--- config.mk ---
export PLATFORM = asap7
export DESIGN_NAME = fetch_unit_flat
export DESIGN_NICKNAME = d
export VERILOG_FILES = /design/src/rtl/fetch_unit_if.sv /design/src/rtl/fetch_unit.sv /design/src/flat_wrapper.sv
export SDC_FILE = /design/constraint.sdc
export NUM_CORES = 1
export LEC_CHECK = 0
export ABC_AREA = 1
export BUFFER_PORTS_ARGS = -buffer_cell BUFx3_ASAP7_75t_R
export CAP_MARGIN = 40
export CORE_UTILIZATION = 30
export CORNER = TC
export DETAILED_ROUTE_END_ITERATION = 16
export GPL_ROUTABILITY_DRIVEN = 0
export SYNTH_ARGS = -nofsm -noshare
export SYNTH_HDL_FRONTEND = slang
export SYNTH_SLANG_ARGS = --single-unit
--- constraint.sdc ---
# times in ps, capacitances in fF
create_clock -name clk -period 230 [get_ports clk]
set_input_delay 11.5 -clock clk [delete_from_list [all_inputs] [get_ports clk]]
set_output_delay 11.5 -clock clk [all_outputs]
set_load 10 [all_outputs]
--- src/rtl/fetch_unit_if.sv ---
// Instruction-memory request/response bus between the fetch unit and memory.
// Request handshake is mem_req/mem_ready; the response is a single mem_rvalid beat.
interface fetch_unit_if;
  logic        mem_req;
  logic [31:0] mem_addr;
  logic        mem_ready;
  logic        mem_rvalid;
  logic [31:0] mem_rdata;

  modport master (
    output mem_req,
    output mem_addr,
    input  mem_ready,
    input  mem_rvalid,
    input  mem_rdata
  );

  modport slave (
    input  mem_req,
    input  mem_addr,
    output mem_ready,
    output mem_rvalid,
    output mem_rdata
  );
endinterface

--- src/rtl/fetch_unit.sv ---
// Single-outstanding instruction fetch FSM feeding a core one instruction at a time.
// A fetch is REQ -> WAIT -> EXEC; misaligned PCs and response timeouts trap in a sticky FAULT.
module fetch_unit #(
  parameter int unsigned TIMEOUT = 16,
  parameter logic [31:0] NOP     = 32'h0000_0013
) (
  input  logic         clk,
  input  logic         rst,
  input  logic         run,
  input  logic [31:0]  pc,
  output logic         en,
  output logic [31:0]  instruction,
  output logic         fault,
  output logic [31:0]  retired,
  fetch_unit_if.master mem
);

  typedef enum logic [2:0] {StIdle, StReq, StWait, StExec, StFault} state_e;

  localparam logic [7:0] WaitLast = 8'(TIMEOUT - 1);

  state_e      state_q;
  logic [31:0] instr_q;
  logic [7:0]  wait_cnt_q;
  logic [31:0] retired_q;
  logic        en_q;
  logic        fault_q;
  logic        misaligned;

  assign misaligned = (pc[1:0] != 2'b00);

  always_ff @(posedge clk or negedge rst) begin
    if (!rst) begin
      state_q    <= StIdle;
      instr_q    <= '0;
      wait_cnt_q <= '0;
      retired_q  <= '0;
      en_q       <= 1'b0;
      fault_q    <= 1'b0;
    end else begin
      en_q <= 1'b0;
      unique case (state_q)
        StIdle: begin
          if (run) state_q <= StReq;
        end
        StReq: begin
          wait_cnt_q <= '0;
          if (misaligned) begin
            state_q <= StFault;
            fault_q <= 1'b1;
          end else if (mem.mem_ready) begin
            state_q <= StWait;
          end
        end
        StWait: begin
          // A response in the final allowed cycle still wins over the timeout.
          if (mem.mem_rvalid) begin
            instr_q    <= mem.mem_rdata;
            wait_cnt_q <= '0;
            state_q    <= StExec;
            en_q       <= 1'b1;
          end else if (wait_cnt_q == WaitLast) begin
            state_q <= StFault;
            fault_q <= 1'b1;
          end else begin
            wait_cnt_q <= wait_cnt_q + 8'd1;
          end
        end
        StExec: begin
          retired_q <= retired_q + 32'd1;
          state_q   <= run ? StReq : StIdle;
        end
        StFault: begin
          state_q <= StFault;
        end
        default: begin
          state_q <= StIdle;
        end
      endcase
    end
  end

  // The bus is decoded from state because pc advances on the same edge that leaves EXEC.
  assign mem.mem_req  = (state_q == StReq) && !misaligned;
  assign mem.mem_addr = mem.mem_req ? pc : 32'h0;

  assign en          = en_q;
  assign instruction = en_q ? instr_q : NOP;
  assign fault       = fault_q;
  assign retired     = retired_q;

endmodule

--- src/flat_wrapper.sv ---
// flat-port wrapper written by rule: the top's interface ports become plain ports
module fetch_unit_flat 
#(
  parameter int unsigned TIMEOUT = 16,
  parameter logic [31:0] NOP     = 32'h0000_0013
)
  (clk, rst, run, pc, en, instruction, fault, retired, mem_mem_req, mem_mem_addr, mem_mem_ready, mem_mem_rvalid, mem_mem_rdata);
  fetch_unit_if mem_i ();
  input  logic clk;
  input  logic rst;
  input  logic run;
  input  logic [31:0] pc;
  output logic en;
  output logic [31:0] instruction;
  output logic fault;
  output logic [31:0] retired;
  output wire logic [$bits(mem_i.mem_req)-1:0] mem_mem_req;
  output wire logic [$bits(mem_i.mem_addr)-1:0] mem_mem_addr;
  input wire logic [$bits(mem_i.mem_ready)-1:0] mem_mem_ready;
  input wire logic [$bits(mem_i.mem_rvalid)-1:0] mem_mem_rvalid;
  input wire logic [$bits(mem_i.mem_rdata)-1:0] mem_mem_rdata;
  assign mem_mem_req = mem_i.mem_req;
  assign mem_mem_addr = mem_i.mem_addr;
  assign mem_i.mem_ready = mem_mem_ready;
  assign mem_i.mem_rvalid = mem_mem_rvalid;
  assign mem_i.mem_rdata = mem_mem_rdata;
  fetch_unit #(.TIMEOUT(TIMEOUT), .NOP(NOP)) u_core (.clk(clk), .rst(rst), .run(run), .pc(pc), .en(en), .instruction(instruction), .fault(fault), .retired(retired), .mem(mem_i));
endmodule
## Yosys cells after proc, flatten, opt, wreduce, memory -nomap -nowiden

Index checks and enable logic that the tools add are counted.

| storage, ports and cells | value |
|---|---|
| input bits | 69 |
| output and inout bits | 99 |
| logic and storage cells | 47 |
| flip-flop bits (word level) | 77 |

| cells by class | value |
|---|---|
| multiplexer cells | 18 |
| reductions and logical operators | 9 |
| eq/ne operators | 12 |
| add/subtract/negate cells | 2 |

Operator list:

| cell | number |
|---|---|
| $mux W32 | 2 |
| $add A32 B1 Y32 const B | 1 |
| $mux W8 | 2 |
| $pmux W8 S2 | 1 |
| $mux W3 | 5 |
| $pmux W3 S5 | 1 |
| $add A8 B1 Y8 const B | 1 |
| $eq A8 B4 Y1 const B | 1 |
| $eq A3 B2 Y1 const B | 2 |
| $mux W1 | 6 |
| $ne A3 B2 Y1 const B | 2 |
| $ne A2 B1 Y1 const B | 2 |
| $ne A2 B2 Y1 const B | 2 |
| $reduce_and A2 Y1 | 2 |
| $reduce_and A4 Y1 | 1 |
| $reduce_bool A2 Y1 | 2 |
| $eq A3 B1 Y1 const B | 1 |
| $eq A3 B3 Y1 const B | 1 |
| $logic_not A3 Y1 | 1 |
| $ne A3 B3 Y1 const B | 1 |
| $reduce_and A3 Y1 | 1 |
| $pmux W1 S2 | 1 |
| $logic_and A1 B1 Y1 | 1 |
| $logic_not A1 Y1 | 1 |

## Depth between registers and ports, before layout

Gate-level depths: netlist of the first run.

| logic depth | value |
|---|---|
| depth in word-level cells | 4 |
| gate-level depth with buffers | 8 |
| gate-level depth less buffers | 8 |

## Least setup slack after synthesis of the first run

No wires, ideal clock.

| timing path | value |
|---|---|
| path type | register to register |
| start point | register u_core.retired_q[3] (netlist: u_core.retired[3]) |
| end point | register u_core.retired_q[28] (netlist: u_core.retired[28]) |
| setup time | 25.6 ps |
| cell stages (with the launch flop) | 7 |
| setup slack | -36.6 ps |
| period minus slack after synthesis | 266.6 ps |
| arrival time | 241.0 ps |
| data required time | 204.4 ps |
| path buffers | 0 |
| cell sequence | DFFASRHQNx1 -> INVx1 -> NAND3x2 -> NOR2x1 -> NAND2x1 -> OAI21x1 -> NAND2x1 |

| between the ends | value |
|---|---|
| longest elaborated chain between the ends | 1 |

RTL lines:

| element | RTL line | source |
|---|---|---|
| from (decl) | fetch_unit.sv:25 | `logic [31:0] retired_q;` |
| from (signal assigned) | fetch_unit.sv:70 | `retired_q <= retired_q + 32'd1;` |
| $add A32 B1 Y32 | fetch_unit.sv:70 |  |

Every way passes these cells.
A chain may end at the register's enable or synchronous reset.

## Worst setup path in the final report of the first run

| timing path | value |
|---|---|
| start point | register u_core.state_q[2] |
| end point | output port mem_mem_addr[13] |

| between the ends | value |
|---|---|
| longest elaborated chain between the ends | 3 |

RTL lines:

| element | RTL line | source |
|---|---|---|
| from (decl) | fetch_unit.sv:22 | `state_e state_q;` |
| from (signal assigned) | fetch_unit.sv:34 | `state_q <= StIdle;` |
| from (signal assigned) | fetch_unit.sv:44 | `if (run) state_q <= StReq;` |
| from (signal assigned) | fetch_unit.sv:49 | `state_q <= StFault;` |
| $eq A3 B1 Y1 | fetch_unit.sv:84 | `assign mem.mem_req = (state_q == StReq) && !misaligned;` |
| $logic_and A1 B1 Y1 | fetch_unit.sv:84 |  |
| $mux W32 | fetch_unit.sv:85 | `assign mem.mem_addr = mem.mem_req ? pc : 32'h0;` |
| to (decl) | flat_wrapper.sv:18 | `output wire logic [$bits(mem_i.mem_addr)-1:0] mem_mem_addr;` |

Every way passes these cells.

==> impl_results.md, run 1 <==
* Outcome: finished with violations
* Failing checks: setup timing
* Share of the synthesized area in the top cell type at 43.7%
* Top cells by area, synth: DFFASRHQNx1 (44%), NOR2x1 (14%), XOR2x2 (6.0%), AND2x2 (4.8%), AO21x1 (4.8%)
* Global route overflow at 0
* Cell variety after synth at 36
* Worst-Margin Slew at 127 ps
* Kind of end point of the critical path: output port
* Clock Sinks at 77
* Io pins at about 170
* Std cell rows at 54
* Port Buf Inserts at 165
* Primary FF master, synth: DFFASRHQNx1
* Largest family of logic cells by synthesized area: simple AND/OR/NAND/NOR gates
* CTS H-tree depth at 3
* CTS root buf: BUFx4
* M3 wire length at 1.03 mm
* Tmin final at 292 ps
* Synth cell count leaders: NOR2x1 (106), DFFASRHQNx1 (77), INVx1 (49)
* Hold WS at 4.63 ps
* Worst vdd ir at 2500 µV
* Combinational share of power at 13.8%
* First-pass GRT wire length at 3.13 mm
* R2R depth at 9
* Die height at approximately 17 µm
* Worst hold path type: input port to register
* Routed vias at 5960
* Fmax at 3420 MHz
* Ys Warns at 1
* Effective utilization at floorplan at a little under a third
* Async set-reset flop share out of synthesis at 100%
* Post-synthesis sequential area ratio at 43.7%
* Max clock buf depth at 2
* Data required, critical path at 219 ps
* Sw power at between 0.0002 and 0.00025 W
* Clock Power Share at 42.1%
* Area delta synth->final at 85.3%
* Clock Latency Late Sink at 65 ps
* CTS buffer count at 9
* Sw Share at approximately 33%
* Worst-path fanout max at 7
* Via-per-instance ratio at around 5.7
* Leading area contributor after synthesis: DFFASRHQNx1
* Wire length on M4 at 202 µm
* Hold depth at 5
* Largest net degree at the start of global routing at 30
* HPWL after detailed placement at 1.30 mm
* Post-synthesis register bit count at 77
* Reg-to-reg slack, setup at -50 ps
* Die area at ~290 µm²
* Startpoint Class: register
* Gate Count Post-Synth at 473
* Total core area at between 200 and 250 µm²
* Post-placement cell count at 883
* Final WL at 2.00 mm
* Layout Cells excl Fill at about 1000
* CP arrival at 281 ps
* Launch point of the worst reg-to-reg path: u_core.state_q[2]$_DFFE_PN0P_
* Util after Layout at a little under three fifths
* NumNets Final at approximately 1000
* RSZ-0062 raised after global routing: true
* Die X at 16.9 µm
* Crit Path Class: register to output port
* Clock transition at the registers of the reported paths at 27 ps
* Drt first pass iters at 2
* Worst r2r dst: u_core.retired[8]$_DFFE_PN0P_
* Compound-gate portion of the synthesized area at 9.59%
* Final Hold Viols at 0
* Internal power at 0.000401 W
* WL M2 at 713 µm
* Max-Cap Viols at 0
* Fin crit share at 127%
* Vias in the first global route at 5971
* Final setup violation count at 132
* DR iter-0 viols at 55
* Slew margin rel. at 60.4%
* Simple-gate share of the synthesized area at 33.9%
* Total track usage at around 8.6%
* # diodes at 0
* Final clock skew at 4.12 ps
* CTS tree: done
* Seq pwr share at 44.1%
* P_leak at roughly 160 nW
* Power Dens Cells at between 4000 and 5000 nW/µm²
* Slew Viols, Final at 0
* Worst Hold End: u_core.state_q[0]$_DFFE_PN0P_
* Adder-cell share of the synthesized area at 0%
* Fraction of layout cells with a size suffix above 1 at 61.4%
* Routed Antenna Nets at 0
* Most frequent cell after synthesis: NOR2x1
* Post-Syn Area at 66.9 µm²
* Hold path start: run
* Mean Syn Cell Area at 0.141 µm²
* Final WS setup at -62.4 ps
* DRC violations left at 0
* Place WS at -25.2 ps
* Routed WL per cell at 1.93 µm
* XOR/XNOR Fraction of Synth Area at 6.76%
[cell type report]
| cell class | instances | area, µm² |
|---|---|---|
| multi-input combinational | 324 | 39.9 |
| inverter | 55 | 2.80 |
| clock buffer | 9 | 0.919 |
| clock inverter | 7 | 0.933 |
| tie | 79 | 3.46 |
| timing repair buffer | 381 | 43.6 |
| tap | 108 | 3.15 |
| fill | 971 | 92.6 |
| sequential | 77 | 29.2 |
[layout by cell type, fill, tap and decap left out, types with 19 or more instances in the layout]
cell	instances
NOR2x2	68
INVx1	41
NAND2x1	26
BUFx2	105
BUFx3	165
AO21x1	37
NOR2x1	44
XOR2x2	25
DFFASRHQNx1	77
TIEHIx1	77
NAND2x2	19
BUFx6f	65
BUFx12f	42
AND2x4	31
[registers in the layout, summed over array words and instances, names as in the netlist]
| name | flops |
|---|---|
| u_core.instr_q | 32 |
| u_core.retired | 32 |
| u_core.wait_cnt_q | 8 |
| u_core.state_q | 3 |
| u_core.en | 1 |
| u_core.fault | 1 |
[per-layer routing]
| metal | up-vias | share of wire, % | GRT usage [%] |
|---|---|---|---|
| M1 | 2285 | - | - |
| M2 | 3273 | 36 | 18.6 |
| M3 | 337 | 51 | 18.6 |
| M4 | 65 | 10 | 2.79 |
| M5 | 0 | 3.0 | 1.86 |
| M6 | 0 | 0 | 0 |
| M7 | - | 0 | 0 |
[power by group through the flow]
stage                     Clock [W]  Combinational (W)  Sequential (W)
final                      0.000254          0.0000832        0.000266
after global routing       0.000272          0.0000871        0.000265
after CTS                  0.000258          0.0000811        0.000266
after detailed placement          0          0.0000503        0.000275
after global placement            0          0.0000499        0.000275
after floorplan                   0          0.0000125        0.000275
[critical path, cell delays in order, from the launching register on]
cell         delay [ps]
DFFASRHQNx1          75
INVx4                13
NOR2x2               12
AND3x4               39
BUFx6f               27
AND2x4               21
BUFx12f              19
[worst max path at each step]
stage,start,end,slack [ps],depth (start not counted)
floorplan,u_core.state_q[2]$_DFFE_PN0P_,u_core.retired[23]$_DFFE_PN0P_,-26,8
global placement,u_core.state_q[2]$_DFFE_PN0P_,mem_mem_addr[22],-20,6
detailed placement,u_core.state_q[2]$_DFFE_PN0P_,u_core.retired[28]$_DFFE_PN0P_,-25,8
CTS,u_core.state_q[2]$_DFFE_PN0P_,mem_mem_addr[23],-62,6
global route,u_core.state_q[2]$_DFFE_PN0P_,mem_mem_addr[23],-75,6
finish,u_core.state_q[2]$_DFFE_PN0P_,mem_mem_addr[13],-62,6
[metrics by stage]
| stage | setup TNS (ps) | total power, W | instance area [µm²] |
|---|---|---|---|
| floorplan | -614 | 0.000288 | 73.4 |
| global placement | -961 | 0.000325 | 96.1 |
| detailed placement | -1222 | 0.000325 | 96.1 |
| CTS | -3637 | 0.000605 | 122 |
| global route | -5804 | 0.000625 | 124 |
| finish | -4583 | 0.000603 | 124 |
[repair_timing]
action,CTS,global route
hold buffers,105,0
hold endpoints to repair,65,0
endpoints found under the setup margin,130,150
pin swaps,23,22
cloned,12,1
gates resized for setup,286,33
setup buffers,11,16
[cells by family (layout without fill, tap and decap cells)]
| logic type | count (synthesis) | in the layout |
|---|---|---|
| and+or+nand+nor | 232 | 233 |
| DFF | 77 | 77 |
| buffers and inverters | 71 | 452 |
| AOI/OAI and AO/OA | 63 | 63 |
| xor gates and xnor gates | 28 | 28 |
| other | 2 | 79 |
Note: power is estimated with default switching activity, not from simulation.
==> run 2: changes to the inputs <==
- SETUP_SLACK_MARGIN: unset -> 5.0
==> run 2 against run 1 <==
Net effect: the run still ends with setup timing unresolved; die area is the same; worst hold slack gained 2.3 ps; sequential power is essentially flat; sequential cell count is the same; register-to-register slack lost 2 ps; setup slack gained 4.4 ps; clock power grew 6%; critical endpoint is now mem_mem_addr[9]; largest cell class unchanged; largest power group is now clock; highest routed layer unchanged.
==> impl_results.md, run 2 (synthesized netlist as in run 1, its figures left out) <==
* Outcome: finished with violations
* Failing checks: setup timing
* Clock Sinks at 77
* Die area at about 290 µm²
* Io pins at 168
* Reg-to-reg slack, setup at -52 ps
* DR iter-0 viols at 68
* Fmax at 3470 MHz
* Clock Latency Late Sink at 65 ps
* Most frequent cells in the layout: BUFx3 (154), BUFx2 (106), DFFASRHQNx1 (77), TIEHIx1 (77), BUFx6f (64)
* P_leak at about 160 nW
* Top delay family on crit path: flip-flops
* Worst Hold End: u_core.state_q[0]$_DFFE_PN0P_
* Tmin final at about 290 ps
* Drt first pass iters at 3
* Commonest non-fill, non-tap cell in the layout: BUFx3
* Routed WL per cell at 1.92 µm
* Std cell rows at 54
* Launch point of the worst reg-to-reg path: u_core.state_q[2]$_DFFE_PN0P_
* DRC violations left at 0
* # diodes at 0
* Worst-path fanout max at 6
* Hold depth at 6
* Fillers at 962
* CP arrival at 276 ps
* Final WS setup at -57.9 ps
* CTS H-tree depth at 3
* Worst-Margin Slew at 108 ps
* Routed Antenna Nets at 0
* Power Dens Cells at 5000 nW/µm²
* Vias in the first global route at around 5800
* NumNets Final at around 990
* Effective utilization at floorplan at 30.9%
* Slew margin rel. at 66.3%
* Global route overflow at 0
* HPWL after detailed placement at 1.29 mm
* Post-placement cell count at roughly 880
* Die height at 16.9 µm
* Die X at about 17 µm
* CTS buffer count at 9
* Routed vias at 5851
* Total core area at 217 µm²
* CTS root buf: BUFx4
* Clock transition at the registers of the reported paths at 25 ps
* Worst vdd ir at 2170 µV
* CTS tree: done
* Hold path start: mem_mem_ready
* Crit. Startpoint: u_core.state_q[2]$_DFFE_PN0P_
* Startpoint Class: register
* Port Buf Inserts at 165
* Crit Path Class: register to output port
* Final Hold Viols at 0
* Layout Cells excl Fill at 1035
* Data required, critical path at 219 ps
* RSZ-0062 raised after global routing: true
* Fraction of layout cells with a size suffix above 1 at approximately three fifths
* Slowest stage delay, CP at 75 ps
* Via-per-instance ratio at 5.65
* Slowest cell on crit path: DFFASRHQNx1
* Final setup violation count at between 100 and 150
* First-pass GRT wire length at 3.06 mm
* Area delta synth->final at 84.8%
* Slew Viols, Final at 0
* CP Buf/Inv Count at 3
* Total track usage at 8.30%
* Fin crit share at 125%
* Largest net degree at the start of global routing at between 50 and 60
* Worst r2r dst: u_core.retired[31]$_DFFE_PN0P_
* Pwr Total at a little over 0.0006 W
* Final clock skew at 4.53 ps
* Worst path cell trace: INVx4 > NOR2x2 > AND3x4 > BUFx6f > AND2x4 > BUFx12f
* Worst hold path type: input port to register
* Max clock buf depth at 2
* Max-Cap Viols at 0
* Final WL at between 1.5 and 2 mm
* R2R depth at 9
* Kind of end point of the critical path: output port
==> run 2: timing repair <==
action / 4_1_cts / 5_1_grt
setup buffers: 14 / 18
pin swaps: 31 / 17
endpoints found under the setup margin: 136 / 153
hold buffers: 105 / 0
gates resized for setup: 264 / 62
hold endpoints to repair: 60 / 0
gates cloned: 10 / 1
==> run 2: per-layer routing <==
metal | global-route usage, % | wire, µm
M2 | 18.2 | 721
M3 | 17.7 | 1010
M4 | 2.53 | 196
M5 | 1.98 | 60
M6 | 0 | 0
M7 | 0 | 0
==> run 2: area by class of cell <==
| cell class | instances | area, µm² | area share [%] |
|---|---|---|---|
| timing repair buffer | 376 | 43.3 | 35.0 |
| clock buffer | 12 | 1.40 | 1.13 |
| multi-input combinational | 324 | 39.9 | 32.3 |
| tie | 79 | 3.46 | 2.80 |
| clock inverter | 4 | 0.350 | 0.283 |
| sequential | 77 | 29.2 | 23.6 |
| inverter | 55 | 2.81 | 2.28 |
| tap | 108 | 3.15 | 2.55 |
==> run 2: how the worst max path moves through the flow <==
stage	endpoint	slack (ps)	cells after the start
6_report	mem_mem_addr[9]	-58	6
5_1_grt	mem_mem_addr[9]	-71	6
4_1_cts	mem_mem_addr[6]	-59	6
3_5_place_dp	u_core.retired[31]$_DFFE_PN0P_	-19	6
3_3_place_gp	u_core.retired[28]$_DFFE_PN0P_	-15	7
2_1_floorplan	u_core.retired[23]$_DFFE_PN0P_	-26	8
==> run 2: tightest hold or removal path, cell delays in order <==
cell,delay [ps]
BUFx2,13
BUFx3,14
BUFx2,15
INVx1,10
NAND2x1,14
OAI21x1,8
==> run 2: report_power, final <==
group / total (W) / internal [W] / switching (W)
logic: 0.0000827 / 0.0000458 / 0.0000367
clock network: 0.000269 / 0.000120 / 0.000150
registers: 0.000266 / 0.000266 / 0
==> run 2: stage by stage <==
stage | cell area (µm²) | util, % | setup slack (ps) | hold WS (ps) | TNS [ps]
3_5_place_dp | 95.0 | 43.9 | -18.9 | 22.6 | -1068
5_1_grt | 124 | 57.1 | -70.6 | 3.83 | -5300
4_1_cts | 119 | 55.0 | -59.3 | 3.32 | -3624
2_1_floorplan | 73.6 | - | -26.0 | -9.66 | -649
6_report | 124 | 57.1 | -57.9 | 6.93 | -4092
3_3_place_gp | 95.0 | 43.9 | -14.8 | 22.2 | -811
